--- config.mk ---
export PLATFORM = ihp-sg13g2
export DESIGN_NAME = led_onehot_sel
export DESIGN_NICKNAME = d
export VERILOG_FILES = /design/src/rtl/led_sel_pkg.sv /design/src/rtl/led_onehot_sel_btn_debounce.sv /design/src/rtl/led_onehot_sel.sv
export SDC_FILE = /design/constraint.sdc
export NUM_CORES = 1
export LEC_CHECK = 0
export BUFFER_PORTS_ARGS = -buffer_cell sg13g2_buf_2
export CAP_MARGIN = 20
export CORE_UTILIZATION = 25
export CTS_CLUSTER_DIAMETER = 80
export DETAILED_ROUTE_END_ITERATION = 8
export PLACE_DENSITY = 0.45
export SLEW_MARGIN = 20
export SYNTH_ARGS = -nofsm -noshare
export SYNTH_HDL_FRONTEND = slang
export SYNTH_SLANG_ARGS = --single-unit
--- constraint.sdc ---
create_clock -name clk -period 1.7 [get_ports clk]
set_input_delay 0.085 -clock clk [delete_from_list [all_inputs] [get_ports clk]]
set_output_delay 0.085 -clock clk [all_outputs]
set_load 0.01 [all_outputs]
--- src/rtl/led_sel_pkg.sv ---
// Shared constants and helpers for the one-hot LED selector.
//   MODE_DIRECT / MODE_STEP : values of the synchronised mode switch
//   DEB_CYCLES_DEF          : default debounce length (1 ms at 12 MHz)
//   BLINK_CYCLES_DEF        : default blink half-period (0.5 s at 12 MHz)
//   cnt_width()             : counter width able to hold 0..n-1, never below 1
package led_sel_pkg;

  localparam logic MODE_DIRECT = 1'b0;
  localparam logic MODE_STEP   = 1'b1;

  localparam int unsigned DEB_CYCLES_DEF   = 12000;
  localparam int unsigned BLINK_CYCLES_DEF = 6000000;

  function automatic int unsigned cnt_width(input int unsigned n);
    return (n <= 1) ? 1 : $clog2(n);
  endfunction

endpackage

--- src/rtl/led_onehot_sel_btn_debounce.sv ---
// Single-bit button conditioner: 2-flop synchroniser followed by a
// consecutive-stable-cycle debouncer.
//   clk, rst : clock, synchronous active-high reset
//   btn_i    : raw asynchronous button
//   deb_o    : debounced level (registered)
module btn_debounce
  import led_sel_pkg::*;
#(
  parameter int unsigned DEB_CYCLES = DEB_CYCLES_DEF
) (
  input  logic clk,
  input  logic rst,
  input  logic btn_i,
  output logic deb_o
);

  localparam int unsigned CW = cnt_width(DEB_CYCLES);

  logic          sync1_q, sync2_q;
  logic          state_q, state_d;
  logic [CW-1:0] cnt_q, cnt_d;

  // Counter runs only while the synced input disagrees with the accepted state.
  always_comb begin
    state_d = state_q;
    cnt_d   = '0;
    if (sync2_q != state_q) begin
      if (cnt_q == CW'(DEB_CYCLES - 1)) begin
        state_d = ~state_q;
      end else begin
        cnt_d = cnt_q + CW'(1);
      end
    end
  end

  always_ff @(posedge clk) begin
    if (rst) begin
      sync1_q <= 1'b0;
      sync2_q <= 1'b0;
      state_q <= 1'b0;
      cnt_q   <= '0;
    end else begin
      sync1_q <= btn_i;
      sync2_q <= sync1_q;
      state_q <= state_d;
      cnt_q   <= cnt_d;
    end
  end

  assign deb_o = state_q;

endmodule

--- src/rtl/led_onehot_sel.sv ---
// Button-to-one-hot LED selector. N_BTN debounced buttons either form the
// LED index directly (mode=0) or step the lit LED up/down with wrap (mode=1).
//   clk, rst : clock, synchronous active-high reset
//   btn      : raw buttons, btn[0] = index LSB / step-up, btn[1] = step-down
//   mode     : raw mode switch, 0 = direct, 1 = step
//   led      : one-hot LED drive (registered)
//   idx      : binary index of the lit LED (registered)
// Optional macro LED_SEL_BLINK_EN: in step mode the lit LED blinks with
// half-period BLINK_CYCLES; led is all-zero during the off phase.
module led_onehot_sel
  import led_sel_pkg::*;
#(
  parameter int unsigned N_BTN        = 2,
  parameter int unsigned DEB_CYCLES   = DEB_CYCLES_DEF,
  parameter int unsigned BLINK_CYCLES = BLINK_CYCLES_DEF
) (
  input  logic                  clk,
  input  logic                  rst,
  input  logic [N_BTN-1:0]      btn,
  input  logic                  mode,
  output logic [2**N_BTN-1:0]   led,
  output logic [N_BTN-1:0]      idx
);

  localparam int unsigned N_LED = 2**N_BTN;

  if (N_BTN < 2 || N_BTN > 4 || DEB_CYCLES < 1 || BLINK_CYCLES < 1) begin : g_bad_param
    $error("led_onehot_sel: illegal parameter set");
  end

  logic [N_BTN-1:0] deb;
  logic             mode_s1_q, mode_s_q;
  logic [1:0]       deb_prev_q, deb_prev_d;
  logic [N_BTN-1:0] idx_q, idx_d;
  logic [N_LED-1:0] led_q, led_d;
  logic [N_LED-1:0] led_hot;
  logic             up_edge, dn_edge;

  for (genvar i = 0; i < int'(N_BTN); i++) begin : g_btn
    btn_debounce #(.DEB_CYCLES(DEB_CYCLES)) u_deb (
      .clk   (clk),
      .rst   (rst),
      .btn_i (btn[i]),
      .deb_o (deb[i])
    );
  end

  // Previous-state register tracks in both modes, so a button held across
  // the switch into step mode never looks like a fresh press.
  assign up_edge    = deb[0] & ~deb_prev_q[0];
  assign dn_edge    = deb[1] & ~deb_prev_q[1];
  assign deb_prev_d = deb[1:0];

  // Next index: direct load, or +/-1 (natural wrap) on a lone edge.
  always_comb begin
    idx_d = idx_q;
    if (mode_s_q == MODE_DIRECT) begin
      idx_d = deb;
    end else if (up_edge && !dn_edge) begin
      idx_d = idx_q + N_BTN'(1);
    end else if (dn_edge && !up_edge) begin
      idx_d = idx_q - N_BTN'(1);
    end
  end

  assign led_hot = N_LED'(1) << idx_d;

`ifdef LED_SEL_BLINK_EN
  localparam int unsigned BW = cnt_width(BLINK_CYCLES);

  logic [BW-1:0] blink_cnt_q, blink_cnt_d;
  logic          blink_on_q, blink_on_d;

  // Blink restarts on-phase whenever the index moves or in direct mode.
  always_comb begin
    blink_cnt_d = blink_cnt_q + BW'(1);
    blink_on_d  = blink_on_q;
    if (mode_s_q != MODE_STEP || idx_d != idx_q) begin
      blink_cnt_d = '0;
      blink_on_d  = 1'b1;
    end else if (blink_cnt_q == BW'(BLINK_CYCLES - 1)) begin
      blink_cnt_d = '0;
      blink_on_d  = ~blink_on_q;
    end
    led_d = blink_on_d ? led_hot : '0;
  end

  always_ff @(posedge clk) begin
    if (rst) begin
      blink_cnt_q <= '0;
      blink_on_q  <= 1'b1;
    end else begin
      blink_cnt_q <= blink_cnt_d;
      blink_on_q  <= blink_on_d;
    end
  end
`else
  always_comb begin
    led_d = led_hot;
  end
`endif

  always_ff @(posedge clk) begin
    if (rst) begin
      mode_s1_q  <= 1'b0;
      mode_s_q   <= 1'b0;
      deb_prev_q <= '0;
      idx_q      <= '0;
      led_q      <= N_LED'(1);
    end else begin
      mode_s1_q  <= mode;
      mode_s_q   <= mode_s1_q;
      deb_prev_q <= deb_prev_d;
      idx_q      <= idx_d;
      led_q      <= led_d;
    end
  end

  assign led = led_q;
  assign idx = idx_q;

endmodule

; ---- Word level (Yosys, flattened, before mapping)
; Index checks and enable logic that the tools add are counted.
[classes]
bitwise_logic = 8
order_cmp = 0
div = 0
n_eq_ne = 4
add_sub_neg = 4
mux = 3
reduce_logical = 8
shifts = 1
multipliers = 0
[ops]
columns = op, n
row1 = $add 14x1->14 const B, 2
row2 = $eq 14x14->1 const B, 2
row3 = $mux 2, 3
row4 = $not 1->1, 6
row5 = $reduce_or 3->1, 2
row6 = $reduce_and 2->1, 2
row7 = $shl 1x2->4 const A, 1
row8 = $add 2x1->2 const B, 1
row9 = $and 1x1->1, 2
row10 = $logic_and 1x1->1, 2
row11 = $logic_not 1->1, 2
row12 = $ne 1x1->1, 2
row13 = $sub 2x1->2 const B, 1
[totals]
elab_cells = 41
mem_count = 0
output_inout_bits = 6
mem_bits_rw = 0
latch_bits = 0
regBits = 44
in_bits = 5
rom_bits = 0

; ---- Logic depth before layout (Yosys ltp)
; Gate-level depths: netlist (run 1).
[depth]
depth_word = 8
ltp_mapped = 5

; ---- By module
; Synthesis (run 1) repeated with hierarchy kept, for this count alone.
[hier_totals]
hier_cells = 199
area_unflattened_um2 = 3741.3
[modules_own_cells]
columns = mod, seq_area_each_um2, instances, area_each_um2, cells_per_inst
row1 = btn_debounce, 832.8, 2, 1473.3, 79
row2 = led_onehot_sel, 489.9, 1, 794.7, 41

; ---- Worst setup path before layout (run 1)
; OpenSTA, ideal clock, no wires.
[synth_timing]
kind = reg-to-reg
start = register g_btn[1].u_deb.cnt_q[10]
end = register g_btn[1].u_deb.cnt_q[11]
path_slack_ns = 0.638
n_path_buf = 1
t_required_ns = 1.581
path_stages_with_launch = 6
t_arrival_ns = 0.942
period_less_slack_ns = 1.062
path_cell_list = dfrbpq_1 -> nand4_1 -> or4_1 -> o21ai_1 -> buf_8 -> nor2_1
[synth_via]
elab_chain_cells = 2
word_cells_on_any_way = 3
cone_classes = add/sub (1) / eq/ne (1) / reduce/logical (1)
[synth_rtl]
columns = item, line
row1 = "start, declared", led_onehot_sel_btn_debounce.sv:21  ; logic [CW-1:0] cnt_q, cnt_d;
row2 = "start signal, assigned", led_onehot_sel_btn_debounce.sv:46  ; cnt_q <= cnt_d;
row3 = branches (longest 2 deep; another with $add 14x1->14), n/a
; Parallel ways; which one is timed is not known.
; A chain may end at the register's enable or synchronous reset.

; ---- Worst setup path in the final report (run 1)
[layout_timing]
start = register g_btn[1].u_deb.cnt_q[10]
end = register g_btn[1].u_deb.cnt_q[9]
[layout_via]
elab_chain_cells = 2
[layout_rtl]
columns = item, line
row1 = $eq 14x14->1, led_onehot_sel_btn_debounce.sv:28  ; if (cnt_q == CW'(DEB_CYCLES - 1)) begin
row2 = $reduce_or 3->1 (no line), n/a
; Every way passes these cells.

==> results of run 1 <==
==> per-stage QoR <==
stage,cells,worst slack [ps]
floorplan,252,638
global placement,264,404
finish,280,370
global route,280,264
detailed placement,264,375
CTS,280,361
==> synthesized netlist by cell type (4+ instances only) <==
| cell type | instances | area share (%) |
|---|---|---|
| nor2b_1 | 9 | 2.1 |
| xor2_1 | 10 | 3.8 |
| inv_1 | 9 | 1.3 |
| nand3_1 | 9 | 2.1 |
| nand2b_1 | 7 | 1.7 |
| nor2_1 | 31 | 5.9 |
| o21ai_1 | 6 | 1.4 |
| nor3_1 | 8 | 1.9 |
| nand2_1 | 8 | 1.5 |
| or2_1 | 4 | 0.95 |
| nand4_1 | 6 | 1.7 |
| and2_1 | 5 | 1.2 |
| xnor2_1 | 19 | 7.2 |
| dfrbpq_1 | 44 | 56 |
| a21oi_1 | 8 | 1.9 |
==> kinds of logic (layout without fill, tap and decap cells) <==
kind of cell    count (synthesis)  count (layout)  share of synthesized area (%)
flops                          44              44                           56.3
compound gates                 20              20                           5.45
xor+xnor                       29              29                           11.0
simple gates                   99              99                           23.2
mux                             3               3                           1.42
buf+inv                        13              41                           2.51
other cells                     1              44                          0.189
==> layout make-up <==
type / count / area (sq um) / area share (%)
flip-flops and latches: 44 / 2160 / 48.6
multi-input cells: 151 / 1570 / 35.5
tie cells: 44 / 319 / 7.21
repair buffers: 19 / 183 / 4.14
clock buffers: 9 / 131 / 2.95
inverters: 9 / 49.0 / 1.11
clock inverters: 4 / 21.8 / 0.491
==> metal layers <==
metal   vias to the layer above  GRT usage, %  share of wire [%]
Metal5                        -             0                  0
Metal3                        6          4.94                 42
Metal4                        0             0               0.53
Metal1                      838             -                  -
Metal2                      588          7.45                 57
==> power by group through the flow <==
stage                     Combinational (mW)  Clock [mW]  Sequential [mW]
after floorplan                       0.0230           0             1.42
after global placement                0.0303           0             1.42
after detailed placement              0.0302           0             1.42
after CTS                             0.0344       0.467             1.40
after global routing                  0.0404       0.514             1.40
final                                 0.0350       0.440             1.40
==> sequential cells by signal, summed over array words and instances (netlist names) <==
name and cells:
g_btn.u_deb.cnt_q 28, led 4, deb_prev_q 2, g_btn.u_deb.deb_o 2
g_btn.u_deb.sync1_q 2, g_btn.u_deb.sync2_q 2, idx 2, mode_s1_q 1
mode_s_q 1
==> critical path: stages, from the launching register on <==
cell and delay, ps:
dfrbpq_1 210, nand4_1 190, or4_1 270, o21ai_1 240
buf_1 230, nor2_1 80
==> path summary, 6_finish.rpt <==
kind / end / slack [ps] / from / cells after the start
max: g_btn[1].u_deb.cnt_q[9]$_SDFF_PP0_ / 370 / g_btn[1].u_deb.cnt_q[10]$_SDFF_PP0_ / 5
min: idx[0]$_SDFF_PP0_ / 110 / rst / 3
max reg2reg: g_btn[1].u_deb.cnt_q[9]$_SDFF_PP0_ / 370 / g_btn[1].u_deb.cnt_q[10]$_SDFF_PP0_ / 5
min reg2reg: mode_s_q$_SDFF_PP0_ / 260 / mode_s1_q$_SDFF_PP0_ / 1
==> metrics, run 1 <==
Worst setup SP type=flip-flop; n_diodes=0; Via density=5.11; DRC violations left=0; P_leak=roughly 660 nW; combinational power share=1.9%; total gr overflow=0; later-pin clock latency in the skew report=between 200 and 250 ps; Syn Inst Count=209; Die X-Extent=between 150 and 200 um; register share of total power=74.7%; Peak Freq=approximately 0.75 GHz; CP arrival=about 1400 ps; I/O Pins=11; Clock power frac=a little under a quarter; GP Congestion=about 0.45; CTS resizes=0; port bufs=10; clk sinks=44; largest net degree at the start of global routing=9; vias in the first global route=roughly 1500; status=completed; final setup violation count=0; Fin. Hold Viols=0; starting density of the core=between 20% and 30%; Max Root-Sink Buffers=2; max-fanout violation count=0; antenna viol nets, final=0; Slew @ Worst Pin=slightly above 300 ps; Max Slew Vio Count=0; share of layout cells above drive strength 1=7.14%; Post-Route WL=between 5000 and 6000 um; antenna violations before repair=0; Tcrit/Tclk final=78.2%; Synth Cell Area=approximately 0.0038 sq mm; worst setup path category=flip-flop to flip-flop; WL Metal2=approximately 2900 um; total of max-cap violations=0; Final Critical Period=approximately 1300 ps; Setup TNS=0 ps; Num CTS Buffers=9; clock root buffer=buf_4; area grow syn2layout=15.7%; final net count=283; Hold Path Class=input port to flip-flop; Die ar.=between 0.02 and 0.03 sq mm; Yosys reg bits=44; Seq/Total Area, Yosys=roughly 56%; final core occ=approximately 30%; # Taps=0; unrepaired setup endpoints after global routing=no; Power, Total=approximately 1.9 mW; DR vias=1432; most frequent cells in the layout=dfrbpq_1, tiehi, nor2_1; hpwl dp=about 3700 um; Switch Pwr=roughly 0.26 mW; gr usage total=under 10%; Worst setup EP type=flip-flop; synthesized area per cell=~18 sq um; yosys warns=1; sw frac=between 10% and 20%; Pwr Density=424 mW/mm^2; initial DRC count=46; worst endpoint required time=1810 ps; drt first pass iters=4; Post-synth top flop=dfrbpq_1; internal power=between 1.5 and 2 mW; H-tree depth=3; first-pass GRT wire length=~8500 um; DIE HEIGHT=~160 um; CTS Hold Bufs=3; clock transition at the registers of the reported paths=about 50 ps; Setup Skew=4.80 ps; CTS tree=built; synth unique cells=27; Max-Slew Margin vs Limit=between 80% and 90%; CP max FO=8; wire length on Metal4=about 27 um; site row count=32; drt wl/cell=18.1 um; design area=approximately 0.0044 sq mm; post-CTS setup buffers=0; DP Area=between 0.004 and 0.005 sq mm; filler cell count=1029; Peak supply drop=2910 uV; Metal3 wire len=roughly 2100 um; hold_ws=about 110 ps; CORE AREA=around 0.015 sq mm
No activity file was read; power rests on OpenSTA's default activity.
==> inputs of run 2 (changes only) <==
Clock period 1.7 ns to 1.3 ns, I/O delays scaled along.
==> run 2 against run 1 <==
  * Combinational power increased by 32%
  * Fmax increased by 17%
  * Register-to-register slack got worse by 200 ps
  * Cell area increased by 0.70%
  * Critical path type unchanged
  * Critical endpoint is now g_btn[0].u_deb.cnt_q[2]$_SDFF_PP0_
==> metrics, run 2 (synthesis results as in run 1) <==
status=completed; CP max FO=8; Die ar.=roughly 0.025 sq mm; worst setup path category=flip-flop to flip-flop; drt wl/cell=~18 um; drt first pass iters=4; DP Cell Count=about 270; Slew @ Worst Pin=between 200 and 300 ps; Buf/Inv on CP=1; Tcrit/Tclk final=between 80% and 90%; I/O Pins=11; starting density of the core=around 26%; unrepaired setup endpoints after global routing=no; DIE HEIGHT=roughly 160 um; final net count=287; Worst Slack Setup Final=between 150 and 200 ps; site row count=32; Metal3 wire len=between 2000 and 2500 um; Max-Slew Margin vs Limit=88.7%; later-pin clock latency in the skew report=230 ps; CORE AREA=~0.015 sq mm; Max Slew Vio Count=0; # Taps=0; internal power=2.11 mW; final setup violation count=0; Worst setup EP type=flip-flop; Fin. Hold Viols=0; total gr overflow=0; vias in the first global route=~1600; Power, Total=between 2 and 2.5 mW; CTS tree=built; Final Critical Period=1130 ps; Setup TNS=0 ps; total of max-cap violations=0; largest net degree at the start of global routing=9; antenna violations before repair=0; port bufs=10; Finished Layout Cells=roughly 280; Worst setup SP type=flip-flop; initial DRC count=53; share of layout cells above drive strength 1=between 7 and 8%; CP max stage cell=and4_1; register share of total power=about three quarters; first-pass GRT wire length=8590 um; DRC violations left=0; sw frac=roughly 14%; Peak Freq=about 0.88 GHz; n_diodes=0; DR vias=about 1500; Clock power frac=23.2%; Post-Route WL=slightly above 5000 um; Max Root-Sink Buffers=2; filler cell count=roughly 1000; GP Congestion=0.454; clock root buffer=buf_4; Via density=just over 5; worst endpoint required time=between 1000 and 1500 ps; register area=around 0.0022 sq mm; area grow syn2layout=16.5%; max-fanout violation count=0; CP arrival=about 1200 ps; multi-input combinational cell area=approximately 0.0016 sq mm; clock transition at the registers of the reported paths=50 ps; combinational power share=1.9%; Peak supply drop=approximately 5900 uV; hpwl dp=between 3000 and 4000 um; Switch Pwr=0.338 mW; max incr delay on CP=between 200 and 300 ps; P_leak=about 660 nW; post-CTS setup buffers=0; WL Metal2=around 2800 um; delay-heaviest family, CP=simple AND/OR/NAND/NOR gates; Pwr Density=between 500 and 600 mW/mm^2; CP Cell Sequence=and4_1 > nand3_1 > o21ai_1 > buf_1 > nor2_1; gr usage total=under 10%; Reg with most FFs=g_btn.u_deb.cnt_q; Hold Path Class=input port to flip-flop; most frequent cells in the layout=dfrbpq_1, tiehi, nor2_1; clk sinks=between 40 and 50; DP Worst Slack=about 120 ps; Num CTS Buffers=9; H-tree depth=3; wire length on Metal4=29 um; Setup Skew=approximately 2.9 ps; antenna viol nets, final=0; Die X-Extent=159 um; max reg flops=28
## run 2: cell types whose count changed in the layout (fill, tap and decap cells not counted), sizes merged
| cell | previous run | this run |
|---|---|---|
| buf | 25 | 29 |
## run 2: timing repair
item	in CTS	in global routing
gates resized for setup	0	1
endpoints found under the setup margin	0	6
hold endpoints to repair	3	0
hold buffers	3	0
## run 2: layer usage
layer | track usage (%) | part of all wire [%]
Metal2 | 7.29 | 55
Metal3 | 5.02 | 45
Metal4 | 0 | 0.56
Metal5 | 0 | 0
## run 2: tightest hold or removal path: stages
cell and delay [ps]:
buf_2 60, inv_1 80, and2_1 90
## run 2: final cells by class
cell class	count	area share [%]
multi-input cells	151	35.2
clock inverters	4	0.488
repair buffers	23	4.80
tie cells	44	7.16
inverters	9	1.10
flip-flops and latches	44	48.3
clock buffers	9	2.93
## run 2: final timing paths
path,end,cells after the start,start,slack [ps]
setup / recovery,g_btn[0].u_deb.cnt_q[2]$_SDFF_PP0_,5,g_btn[0].u_deb.cnt_q[1]$_SDFF_PP0_,170
hold reg to reg,mode_s_q$_SDFF_PP0_,1,mode_s1_q$_SDFF_PP0_,260
hold / removal,idx[0]$_SDFF_PP0_,3,rst,90
setup reg to reg,g_btn[0].u_deb.cnt_q[2]$_SDFF_PP0_,5,g_btn[0].u_deb.cnt_q[1]$_SDFF_PP0_,170
## run 2: per-stage QoR
stage          utilization [%]  hold slack [ps]  cell area, sq um
2_1_floorplan                -              121              4140
3_3_place_gp              28.5              218              4260
3_5_place_dp              28.5              219              4260
4_1_cts                   29.9             78.7              4460
5_1_grt                   29.9             90.6              4460
6_report                  29.9             93.5              4460
## run 2: power by group through the flow
| stage | Clock (mW) | Sequential [mW] | Combinational, mW |
|---|---|---|---|
| final | 0.569 | 1.84 | 0.0461 |
| after global routing | 0.659 | 1.83 | 0.0538 |
| after CTS | 0.607 | 1.83 | 0.0453 |
| after detailed placement | 0 | 1.86 | 0.0398 |
| after global placement | 0 | 1.86 | 0.0402 |
| after floorplan | 0 | 1.86 | 0.0301 |
==> inputs of run 3 (changes only) <==
Settings changed: CORE_MARGIN from default to 22, SETUP_SLACK_MARGIN from default to 0.02.
Clock period 1.3 ns to 1.2 ns, I/O delays scaled along.
==> run 3 against run 2 <==
  * Critical endpoint is now g_btn[1].u_deb.cnt_q[13]$_SDFF_PP0_
  * Core utilization up 0.43 points
  * Largest cell class unchanged
  * Clock skew increased by 5.5 ps
  * Fmax rose by 8.5%
==> metrics, run 3 (synthesis results as in run 1) <==
status=completed; antenna viol nets, final=0; DRC violations left=0; Slew @ Worst Pin=roughly 250 ps; starting density of the core=25.7%; R2R Path Start=g_btn[1].u_deb.cnt_q[0]$_SDFF_PP0_; Tcrit/Tclk final=between 80% and 90%; Worst setup EP type=flip-flop; clock transition at the registers of the reported paths=~50 ps; reg2reg end=g_btn[1].u_deb.cnt_q[13]$_SDFF_PP0_; max-fanout violation count=0; Setup Skew=approximately 8.4 ps; hpwl dp=around 3800 um; flop2flop setup slack=~160 ps; CORE AREA=between 0.01 and 0.015 sq mm; site row count=32; final core occ=between 30% and 40%; clk sinks=between 40 and 50; Max Slew Vio Count=0; Die X-Extent=168 um; max reg flops=28; register area=~0.0022 sq mm; first-pass GRT wire length=between 8000 and 9000 um; final net count=between 200 and 300; Finished Layout Cells=approximately 290; antenna violations before repair=0; port bufs=10; largest net degree at the start of global routing=9; Via density=around 5.0; P_leak=656 nW; Power, Total=2.66 mW; CP max FO=8; multi-input combinational cell area=roughly 0.0016 sq mm; share of layout cells above drive strength 1=7.19%; drt first pass iters=4; CP arrival=about 1200 ps; Worst setup SP type=flip-flop; Max Root-Sink Buffers=2; GP Congestion=roughly 0.47; worst r2r path cells=5; hold_ws=~90 ps; H-tree depth=3; most frequent cells in the layout=dfrbpq_1, tiehi, nor2_1; drt wl/cell=around 18 um; Clock power frac=a little under a quarter; Switch Pwr=~0.37 mW; DP Cell Count=274; worst setup path category=flip-flop to flip-flop; Setup TNS=0 ps; I/O Pins=11; Peak supply drop=between 4000 and 5000 uV; later-pin clock latency in the skew report=about 230 ps; n_diodes=0; filler cell count=between 1000 and 1500; gr usage total=2.73%; DIE HEIGHT=about 170 um; initial DRC count=52; CP max stage cell=dfrbpq_1; clock root buffer=buf_4; combinational power share=between 1.5 and 2%; DR vias=about 1400; Peak Freq=between 0.9 and 1 GHz; Hold Path Class=input port to flip-flop; worst endpoint required time=1310 ps; register share of total power=about three quarters; Worst Hold Depth=3; Die ar.=about 0.028 sq mm; total gr overflow=0; Fin. Hold Viols=0; max incr delay on CP=between 200 and 300 ps; Num CTS Buffers=9; total of max-cap violations=0; vias in the first global route=about 1600; final setup violation count=0; Post-Route WL=roughly 5100 um; CP Launch Point=g_btn[1].u_deb.cnt_q[0]$_SDFF_PP0_; unrepaired setup endpoints after global routing=no; Pwr Density=about 590 mW/mm^2; Max-Slew Margin vs Limit=between 90% and 100%; internal power=2.29 mW; Final Critical Period=about 1000 ps; sw frac=14.0%; Reg with most FFs=g_btn.u_deb.cnt_q; area grow syn2layout=18.1%; end point of the critical path=g_btn[1].u_deb.cnt_q[13]$_SDFF_PP0_; # Taps=0; CP Cell Sequence=nand4_1 > buf_1 > nor4_1 > xnor2_1 > nor2_1; CTS tree=built
run 3: cell types whose count changed in the layout (fill, tap and decap cells not counted), sizes merged:
cell / change
buf: +8
run 3: layer usage:
layer   wire [um]  global-route usage (%)  part of all wire, %  up-vias
Metal5          0                       0                    0        -
Metal4          4                       0                0.078        0
Metal3       2210                    4.59                   43        2
Metal2       2910                    6.57                   57      582
Metal1          -                       -                    -      862
run 3: power groups by stage:
stage	logic [mW]	registers, mW	clock network, mW
after floorplan	0.0326	2.01	0
after global placement	0.0437	2.01	0
after detailed placement	0.0432	2.01	0
after CTS	0.0494	1.99	0.656
after global routing	0.0600	1.98	0.711
final	0.0510	1.99	0.623
run 3: through the flow:
step	worst slack, ps	instance area (sq um)
2_1_floorplan	138	4140
3_3_place_gp	89.0	4300
3_5_place_dp	55.2	4300
4_1_cts	35.2	4510
5_1_grt	40.4	4530
6_report	157	4530
run 3: what timing repair did:
item,CTS,global route
resized for setup,0,1
endpoints found under the setup margin,0,20
hold buffers,3,0
endpoints found under the hold margin,3,0
setup buffers,0,2
run 3: final cells by class:
class	count	area share (%)
Clock buffer	9	2.89
Clock inverter	4	0.481
Inverter	9	1.08
Multi-Input combinational cell	151	34.7
Sequential cell	44	47.6
Tie cell	44	7.06
Timing Repair Buffer	31	6.13
run 3: worst min path at each step:
stage	end	slack [ps]	startpoint
2_1_floorplan	led[3]$_SDFF_PP0_	120	rst
3_3_place_gp	mode_s1_q$_SDFF_PP0_	210	mode
3_5_place_dp	mode_s1_q$_SDFF_PP0_	220	mode
4_1_cts	idx[0]$_SDFF_PP0_	80	rst
5_1_grt	idx[0]$_SDFF_PP0_	100	rst
6_report	idx[0]$_SDFF_PP0_	90	rst
run 3: critical path, delay by kind of cell, from the launching register on:
kind                      cells  cell delay (ps)
and+or+nand+nor               3              380
DFF                           1              250
buffers and inverters         1              170
xor gates and xnor gates      1              140
